## config.mk

```make
export PLATFORM = ihp-sg13g2
export DESIGN_NAME = arb_mux
export DESIGN_NICKNAME = d
export VERILOG_FILES = /design/src/rtl/arb_mux.sv
export SDC_FILE = /design/constraint.sdc
export NUM_CORES = 1
export LEC_CHECK = 0
export CAP_MARGIN = 30
export CORE_AREA = 20 20 111 203
export DETAILED_ROUTE_END_ITERATION = 12
export DIE_AREA = 0 0 131 223
export DONT_BUFFER_PORTS = 1
export GPL_TIMING_DRIVEN = 0
export PLACE_DENSITY = 0.81
export SYNTH_ARGS = -nofsm -noshare
export SYNTH_HDL_FRONTEND = slang
export SYNTH_SLANG_ARGS = --single-unit
export TNS_END_PERCENT = 30
```

## constraint.sdc

```tcl
create_clock -name clk -period 2 [get_ports clk]
set_clock_uncertainty 0.2 [all_clocks]
set_input_delay 0.1 -clock clk [delete_from_list [all_inputs] [get_ports clk]]
set_output_delay 0.1 -clock clk [all_outputs]
set_load 0.01 [all_outputs]
```

## src/rtl/arb_mux.sv

```systemverilog
// arb_mux: N-channel valid/ready arbiter feeding a single-entry registered
// output stage. Arbitration is either fixed priority (lowest index wins) or
// round robin with a rotating priority pointer.
//
// Handshake: a word moves across an interface on a rising edge where both
// valid and ready are high. Valid never depends on ready. Once out_valid is
// raised, out and out_sel stay stable until out_ready takes the word.
// in_ready is combinational and is at most one-hot.
module arb_mux #(
  parameter int BUS_BITS   = 64,
  parameter int NUM_INPUTS = 4,
  parameter int ARB_MODE   = 1,
  parameter int SEL_BITS   = (NUM_INPUTS > 1) ? $clog2(NUM_INPUTS) : 1
) (
  input  logic                           clk,
  input  logic                           reset_n,
  input  logic [NUM_INPUTS*BUS_BITS-1:0] in_data,
  input  logic [NUM_INPUTS-1:0]          in_valid,
  output logic [NUM_INPUTS-1:0]          in_ready,
  output logic [BUS_BITS-1:0]            out,
  output logic                           out_valid,
  input  logic                           out_ready,
  output logic [SEL_BITS-1:0]            out_sel,
  output logic [SEL_BITS-1:0]            dbg_ptr_o
);

  // One extra bit so that pointer + offset never overflows before the
  // modulo reduction (both operands are below NUM_INPUTS).
  localparam int IDX_BITS = SEL_BITS + 1;
  localparam logic [SEL_BITS-1:0] LAST_IDX = SEL_BITS'(NUM_INPUTS - 1);

  logic [BUS_BITS-1:0] out_q, out_d;
  logic                out_valid_q, out_valid_d;
  logic [SEL_BITS-1:0] out_sel_q, out_sel_d;
  logic [SEL_BITS-1:0] ptr_q, ptr_d;

  logic                can_load;
  logic [SEL_BITS-1:0] base;
  logic [IDX_BITS-1:0] cand;
  logic                grant_found;
  logic [SEL_BITS-1:0] grant_idx;
  logic                grant;

  // Priority search starting at the base index, wrapping modulo NUM_INPUTS.
  always_comb begin
    can_load    = !out_valid_q || out_ready;
    base        = (ARB_MODE == 1) ? ptr_q : '0;
    cand        = '0;
    grant_found = 1'b0;
    grant_idx   = '0;
    for (int k = 0; k < NUM_INPUTS; k++) begin
      cand = {1'b0, base} + IDX_BITS'(k);
      if (cand >= IDX_BITS'(NUM_INPUTS)) begin
        cand = cand - IDX_BITS'(NUM_INPUTS);
      end
      if (!grant_found && in_valid[cand[SEL_BITS-1:0]]) begin
        grant_found = 1'b1;
        grant_idx   = cand[SEL_BITS-1:0];
      end
    end
    // reset_n gates the grant so in_ready is quiet while reset is held.
    grant = reset_n && can_load && grant_found;
  end

  // Handshake response and next-state values for the output stage and pointer.
  always_comb begin
    in_ready    = '0;
    out_d       = out_q;
    out_sel_d   = out_sel_q;
    out_valid_d = out_valid_q;
    ptr_d       = ptr_q;
    if (grant) begin
      in_ready[grant_idx] = 1'b1;
      // Only the granted slice is read, so junk on idle channels stays out.
      out_d       = in_data[grant_idx*BUS_BITS +: BUS_BITS];
      out_sel_d   = grant_idx;
      out_valid_d = 1'b1;
      if (ARB_MODE == 1) begin
        ptr_d = (grant_idx == LAST_IDX) ? '0 : grant_idx + SEL_BITS'(1);
      end
    end else if (out_ready) begin
      // Pop without refill: data and select keep their last values.
      out_valid_d = 1'b0;
    end
  end

  // Output register stage; reset discards any held word.
  always_ff @(posedge clk or negedge reset_n) begin
    if (!reset_n) begin
      out_q       <= '0;
      out_valid_q <= 1'b0;
      out_sel_q   <= '0;
    end else begin
      out_q       <= out_d;
      out_valid_q <= out_valid_d;
      out_sel_q   <= out_sel_d;
    end
  end

  // Round-robin priority pointer; stays at zero in fixed-priority mode.
  always_ff @(posedge clk or negedge reset_n) begin
    if (!reset_n) begin
      ptr_q <= '0;
    end else begin
      ptr_q <= ptr_d;
    end
  end

  assign out       = out_q;
  assign out_valid = out_valid_q;
  assign out_sel   = out_sel_q;
  assign dbg_ptr_o = ptr_q;

endmodule

```

==> impl_metrics.py, run 1 <==
metrics = {
    "outcome": {
        "status": "stopped before the end",
        "failing_step": "5_1_grt",
        "error": "[ERROR DPL-0038] Utilization greater than 100%, impossible to legalize",
    },
    "clock_tree": {
        "h-tree-depth": 4,
        "cts_buffer_depth": 2,
        "cts-root-buf": "buf_8",
        "cts_inserted_buffers": 17,
        "clock_sinks": 69,
    },
    "place": {
        "pre_cts_ws_ns": -0.3206,
        "place_hpwl_mm": 30.52,
        "gp_congestion": 0.6594,
        "io_buffer_count": 0,
    },
    "floorplan": {
        "start_util_pct": 63.94,
        "die_height_um": 223,
        "rows": 47,
        "die_w_um": 131,
        "io_pins": 336,
    },
    "yosys": {
        "ys.flop_type": "dfrbpq_1",
        "synth-seq-cells": 69,
        "synth_fp_nets": 952,
        "syn_area_per_cell_um2": 14.96,
        "ys_seq_area_share_pct": 32.80,
        "synthCells": 689,
        "synth_area_um2": 10310,
        "synth_warnings": 1,
        "ys_types": 27,
    },
    "timing": {
        "worstEndpointGrtRepair": "in_ready[2]",
        "worst_endpoint_kind": "output port",
    },
    "global_routing": {
        "grt_max_degree": 72,
    },
}
==> cell usage after synthesis (2+ instances only) <==
library cell,count,area (um2)
nor2_2,2,21.77
a21o_1,3,38.10
buf_2,26,235.9
nor4_1,148,1611
nor2_1,2,14.52
and2_1,3,27.22
buf_8,16,377.4
nor2b_1,3,27.22
o21ai_1,2,18.14
dfrbpq_1,69,3380
nand3b_1,30,381.0
a21oi_1,54,489.9
a22oi_1,15,162.7
buf_1,26,188.7
a221oi_1,66,958.0
inv_1,115,626.0
nand2b_1,4,36.29
nand2_1,5,36.29
buf_4,27,391.9
mux2_1,66,1198
==> kinds of logic after synthesis <==
| logic type | count (synthesis) | share of synthesized area (%) |
|---|---|---|
| and+or+nand+nor | 204 | 21.74 |
| muxes | 66 | 11.62 |
| AOI/OAI and AO/OA | 140 | 16.17 |
| DFF | 69 | 32.80 |
| buffers and inverters | 210 | 17.66 |
==> per-stage QoR <==
stage,cell area [um2],utilization (%),hold slack [ns],setup TNS (ns),cells
after detailed placement,10900,67.63,0.03044,-12.70,771
after CTS,14410,89.42,-0.2801,0,960
after floorplan,10310,-,-0.002992,0,689
after global placement,10310,63.94,0.02340,0,689
==> repair_timing <==
item,in CTS
setup buffers,0
hold endpoints to repair,135
gates resized for setup,28
hold buffers,161
endpoints found under the setup margin,62
pin swaps,1
==> inputs of run 2 (changes only) <==
Settings changed: CORE_AREA 20 20 111 203 to 20 20 182 185, DIE_AREA 0 0 131 223 to 0 0 202 205, PLACE_DENSITY 0.81 to default, PLACE_DENSITY_LB_ADDON from default to 0.15.
==> run 2 against run 1 <==
  * The flow now finishes, with violations (fanout limit)
  * Area after synthesis did not move
  * Synthesized cell count unchanged
==> impl_metrics.py, run 2 <==
metrics = {
    "outcome": {
        "status": "finished, violations left",
        "violations": "fanout limit",
    },
    "worst_setup_path": {
        "cp.arrival_ns": 1.91,
        "cp-start-kind": "flop",
        "cp_max_fo": 8,
        "crit_required_ns": 1.97,
        "crit_chain": "buf_8 > buf_8 > nand2b_1 > a21oi_2 > buf_8 > nor3_2 > buf_8 > buf_1 > mux2_1 > dlygate4sd3_1 > a22oi_1",
        "crit_top_cell": "buf_8",
        "critPathBufInv": 6,
        "cp_top_family": "buffers and inverters",
        "cp_slowest_cell": "dlygate4sd3_1",
        "cp-end-kind": "flop",
        "critPathMaxStageDelay_ns": 0.39,
        "worstSetupPathType": "flop to flop",
    },
    "route": {
        "drc_errors": 0,
        "num_vias": 7750,
        "dr.pass1.iters": 4,
        "vias_per_cell": 7.270,
        "finalWirelength_mm": 46.62,
        "first_iter_violations": 830,
        "avgRoutedWirePerCell_um": 43.74,
        "drt.antenna.violating_nets": 0,
    },
    "floorplan": {
        "tap_cells": 0,
        "die_height_um": 205,
        "io_pins": 336,
        "rows": 42,
        "die-area_um2": 41410,
        "start_util_pct": 40.13,
        "coreArea_um2": 25680,
        "die_w_um": 202,
    },
    "pwr": {
        "pwr-share-comb_pct": 33.4,
        "ir_drop_uv": 4248,
        "power_density_nw_per_um2": 417.9,
        "switching_share_pct": 29.03,
        "power_w": 0.006848,
        "seq_power_share_pct": 40.9,
        "switchingPower_w": 0.001988,
        "p_int_w": 0.004859,
        "power_frac_clock_pct": 25.8,
        "leakage_nw": 765.4,
    },
    "yosys": {
        "synth_fp_nets": 952,
        "syn_area_per_cell_um2": 14.96,
        "synth-seq-cells": 69,
        "yosysMostFrequentCell": "nor4_1",
        "synth_warnings": 1,
        "synth_area_um2": 10310,
        "synth_top_area_share_pct": 32.80,
        "synthCells": 689,
        "synth_common_cells": "nor4_1, inv_1, dfrbpq_1",
        "yosys.area.top_type": "dfrbpq_1",
        "synth_area_leaders": "dfrbpq_1, nor4_1, mux2_1",
        "ys.flop_type": "dfrbpq_1",
        "ys_types": 27,
        "ys_seq_area_share_pct": 32.80,
    },
    "clock_tree": {
        "cts-root-buf": "buf_8",
        "cts_inserted_buffers": 17,
        "h-tree-depth": 4,
        "cts_buffer_depth": 2,
        "clkTransAtPathRegs_ns": 0.03,
        "worstSkewPairLatency_ns": 0.30,
        "cts_tree": "done",
        "clock_sinks": 69,
    },
    "global_routing": {
        "grt_pass1_wl_mm": 59.82,
        "grt-ovfl-total": 0,
        "grt_pass1_vias": 6975,
        "grt_antenna_before_repair": 1,
        "grt_max_degree": 72,
        "track_usage_pct": 13.39,
    },
    "place": {
        "gp_congestion": 0.6552,
        "io_buffer_count": 0,
        "place_hpwl_mm": 32.69,
    },
    "timing": {
        "post-route-period-util_pct": 97.06,
        "slew_headroom_pct": 90.01,
        "drv_slew": 0,
        "whs_ns": 0.02628,
        "worst_pin_slew_ns": 0.2504,
        "fmaxAchievable_mhz": 515.1,
        "setup_viol": 0,
        "fin_tns_setup_ns": 0,
        "fin_crit_ns": 1.941,
        "hold_viol": 0,
        "drv_fanout": 2,
    },
    "hold_path": {
        "hold_class": "primary input to flop",
    },
    "job": {
        "drv_cap": 0,
    },
    "final_layout": {
        "mostFrequentLayoutCells": "dlygate4sd3_1, nor4_1, inv_1",
        "largest_reg_flops": 64,
        "antennaDiodeCount": 0,
        "fill_cells": 1202,
        "final_common_cell": "dlygate4sd3_1",
        "syn2layout_area_growth_pct": 59.00,
        "layout.nets": 1320,
        "drive_gt1_share_pct": 12.95,
    },
}
-- run 2: cell counts after synthesis --
Identical to the previous run, type by type.
-- run 2: path summary, 6_finish.rpt --
| check | start | end | slack [ns] | depth (start not counted) |
|---|---|---|---|---|
| worst max-delay path | dbg_ptr_o[1]$_DFFE_PN0P_ | out[15]$_DFFE_PN0P_ | 0.06 | 11 |
| worst min-delay path | reset_n | out[14]$_DFFE_PN0P_ | 0.03 | 5 |
| worst max register to register | dbg_ptr_o[1]$_DFFE_PN0P_ | out[15]$_DFFE_PN0P_ | 0.06 | 11 |
| worst min register to register | out[19]$_DFFE_PN0P_ | out[19]$_DFFE_PN0P_ | 0.14 | 2 |
| max in group asynchronous | reset_n | out[1]$_DFFE_PN0P_ | 1.11 | 2 |
| min in group asynchronous | reset_n | out[19]$_DFFE_PN0P_ | 0.44 | 2 |
-- run 2: cells by family after synthesis --
| kind of cell | Yosys count | synth area share [%] |
|---|---|---|
| muxes | 66 | 11.62 |
| buffers and inverters | 210 | 17.66 |
| AOI/OAI and AO/OA | 140 | 16.17 |
| and+or+nand+nor | 204 | 21.74 |
| DFF | 69 | 32.80 |
-- run 2: tightest hold or removal path: stages --
cell and delay [ns]:
nand3_1 0.04, buf_2 0.11, nor2_2 0.05, buf_4 0.08, a221oi_1 0.08
-- run 2: power groups by stage --
stage,sequential [W],clock (W),combinational (W)
floorplan,0.00266,0,0.00120
global placement,0.00282,0,0.00149
detailed placement,0.00282,0,0.00168
CTS,0.00281,0.00178,0.00198
global route,0.00284,0.00185,0.00244
finish,0.00280,0.00176,0.00229
-- run 2: per-stage QoR --
step                      utilization [%]  setup slack (ns)  std cells  instance area (um2)
after global routing                63.81          -0.02476       1066                16390
final                               63.81           0.05871       1066                16390
after floorplan                         -            0.5540        689                10310
after CTS                           56.46          0.001483        962                14500
after global placement              40.13            0.2843        689                10310
after detailed placement            42.48           -0.4578        772                10910
-- run 2: final cells by class --
| cell class | instances | area, um2 | area share (%) |
|---|---|---|---|
| plain buffers | 95 | 1256 | 7.662 |
| clock buffers | 17 | 749.3 | 4.573 |
| clock inverters | 11 | 59.88 | 0.3654 |
| inverters | 115 | 626.0 | 3.820 |
| multi-input cells | 410 | 5157 | 31.47 |
| flip-flops and latches | 69 | 3384 | 20.65 |
| repair buffers | 349 | 5155 | 31.46 |
-- run 2: timing repair --
item | CTS | global route
hold buffers | 161 | 100
pin swaps | 2 | 4
resized for setup | 42 | 32
endpoints found under the setup margin | 63 | 63
setup buffers | 1 | 4
endpoints found under the hold margin | 135 | 126
-- run 2: metal layers --
layer / wire length, um / global-route usage (%) / vias up
Metal1: - / - / 3385
Metal2: 22170 / 33.21 / 3742
Metal3: 20170 / 21.05 / 603
Metal4: 4171 / 0.8285 / 20
Metal5: 109 / 0 / -
(Power assumes the default switching activity.)
==> inputs of run 3 (changes only) <==
Settings changed: CORE_AREA 20 20 182 185 to 20 20 158 161, DIE_AREA 0 0 202 205 to 0 0 178 181.
==> run 3 against run 2 <==
  * Largest cell class unchanged
  * Critical endpoint is now in_ready[2]
  * Non-clock buffer count increased by 2
  * Cell count increased by 0.19%
  * Global-route usage increased by 3.5 points
  * Die area decreased by 22%
  * The run still ends with fanout limit unresolved
==> impl_metrics.py, run 3 (synthesized netlist as in run 2, its figures left out) <==
metrics = {
    "outcome": {
        "status": "finished, violations left",
        "violations": "fanout limit",
    },
    "floorplan": {
        "rows": 36,
        "coreArea_um2": 18750,
        "io_pins": 336,
        "die_height_um": 181,
        "tap_cells": 0,
        "die_w_um": 178,
        "die-area_um2": 32220,
        "start_util_pct": 54.97,
    },
    "job": {
        "drv_cap": 0,
    },
    "pwr": {
        "power_density_nw_per_um2": 390.9,
        "ir_drop_uv": 9355,
        "leakage_nw": 370.9,
    },
    "global_routing": {
        "grt_max_degree": 72,
        "track_usage_pct": 16.91,
        "grt_pass1_wl_mm": 59.35,
        "grt_antenna_before_repair": 0,
        "grt_pass1_vias": 7236,
        "grt-ovfl-total": 0,
    },
    "worst_setup_path": {
        "cp.arrival_ns": 1.69,
        "cp-start-kind": "flop",
        "rr_endpoint": "out[45]$_DFFE_PN0P_",
        "cp-end-kind": "output port",
        "r2r-start": "dbg_ptr_o[1]$_DFFE_PN0P_",
        "crit_required_ns": 1.70,
        "cp_max_fo": 8,
        "reg2reg_slack_ns": 0.02,
        "reg2regPathDepth": 11,
        "worstSetupPathType": "flop to output port",
    },
    "timing": {
        "slew_headroom_pct": 88.74,
        "drv_slew": 0,
        "fmaxAchievable_mhz": 501.5,
        "fin_crit_ns": 1.994,
        "whs_ns": 0.009049,
        "hold_viol": 0,
        "setup_viol": 0,
        "worst_pin_slew_ns": 0.2823,
        "layout_setup_ws_ns": 0.005869,
        "rsz0062_at_grt": "yes",
        "drv_fanout": 2,
        "post-route-period-util_pct": 99.71,
    },
    "clock_tree": {
        "worstSkewPairLatency_ns": 0.34,
        "clock_sinks": 69,
        "cts_tree": "done",
        "h-tree-depth": 4,
        "cts-root-buf": "buf_4",
        "cts_inserted_buffers": 17,
        "cts_buffer_depth": 2,
        "clkTransAtPathRegs_ns": 0.04,
    },
    "hold_path": {
        "holdPathEnd": "out[21]$_DFFE_PN0P_",
        "hold_class": "primary input to flop",
        "min_from": "in_valid[1]",
        "hold_path_depth": 6,
    },
    "place": {
        "gp_congestion": 0.6247,
        "place_hpwl_mm": 29.13,
        "io_buffer_count": 0,
        "place_area_um2": 10910,
        "pre_cts_ws_ns": -0.3901,
    },
    "final_layout": {
        "utilization_pct": 85.31,
        "fill_cells": 548,
        "drive_gt1_share_pct": 12.83,
        "layout.nets": 1322,
        "final_cell_area_um2": 15990,
        "mostFrequentLayoutCells": "dlygate4sd3_1, nor4_1, inv_1",
        "syn2layout_area_growth_pct": 55.18,
        "antennaDiodeCount": 0,
        "final_common_cell": "dlygate4sd3_1",
        "largest_reg_flops": 64,
    },
    "route": {
        "wl_metal4_mm": 9.182,
        "drt.antenna.violating_nets": 0,
        "avgRoutedWirePerCell_um": 46.91,
        "num_vias": 8652,
        "wl_metal2_mm": 21.06,
        "drc_errors": 0,
        "vias_per_cell": 8.101,
        "routed-wl-metal3_mm": 19.54,
        "finalWirelength_mm": 50.11,
        "dr.pass1.iters": 5,
        "first_iter_violations": 1148,
    },
}
-- run 3: changes by cell type in the layout (fill, tap and decap cells not counted), moves of 4 or more --
| cell | delta |
|---|---|
| nor4_1 | -4 |
| buf_4 | +7 |
| nor4_2 | +4 |
| buf_16 | -18 |
| buf_8 | +12 |
-- run 3: final cells by class --
type / count / area, um2 / area share [%]
timing repair buffer: 351 / 5131 / 32.09
sequential: 69 / 3382 / 21.15
inverter: 115 / 626.0 / 3.914
clock buffer: 17 / 391.9 / 2.451
multi-input combinational: 410 / 5182 / 32.40
buffer: 95 / 1219 / 7.624
clock inverter: 11 / 59.88 / 0.3744
-- run 3: worst max path at each step --
stage                                         from                  end
final                     dbg_ptr_o[0]$_DFFE_PN0P_          in_ready[2]
after global routing      dbg_ptr_o[1]$_DFFE_PN0P_  out[45]$_DFFE_PN0P_
after CTS                 dbg_ptr_o[1]$_DFFE_PN0P_          in_ready[3]
after detailed placement  dbg_ptr_o[1]$_DFFE_PN0P_  out[22]$_DFFE_PN0P_
after global placement    dbg_ptr_o[1]$_DFFE_PN0P_   out[8]$_DFFE_PN0P_
after floorplan           dbg_ptr_o[1]$_DFFE_PN0P_   out[0]$_DFFE_PN0P_
-- run 3: worst max-delay path, cell delays in order, from the launching register on --
cell and delay [ns]:
dfrbpq_1 0.28, nand2b_2 0.15, a21oi_1 0.08, buf_2 0.11
buf_4 0.12, buf_4 0.09, buf_4 0.10, buf_2 0.10
buf_4 0.10, nor4_2 0.21
-- run 3: metal layers --
layer / share of wire (%) / vias up / GRT usage [%]
Metal2: 42 / 4067 / 41.13
Metal5: 0.63 / - / 0
Metal4: 18 / 64 / 3.994
Metal3: 39 / 1132 / 24.64
Metal1: - / 3389 / -
-- run 3: metrics by stage --
stage	setup TNS, ns	cells	power [W]
after global placement	0	689	0.004256
after global routing	-0.2793	1068	0.006435
after floorplan	0	689	0.003864
after detailed placement	-16.44	772	0.004445
after CTS	0	962	0.005767
final	0	1068	0.006251
-- run 3: repair_timing --
item,4_1_cts,5_1_grt
pin swaps,2,3
resized for setup,26,40
hold endpoints to repair,135,125
setup buffers,1,5
endpoints found under the setup margin,61,57
hold buffers,161,102
-- run 3: where the power goes --
| group | internal [W] | switching (W) | total [W] |
|---|---|---|---|
| Clock | 0.000621 | 0.000475 | 0.00110 |
| Sequential | 0.00243 | 0.000383 | 0.00282 |
| Combinational | 0.00117 | 0.00116 | 0.00234 |
| Total | 0.00423 | 0.00202 | 0.00625 |
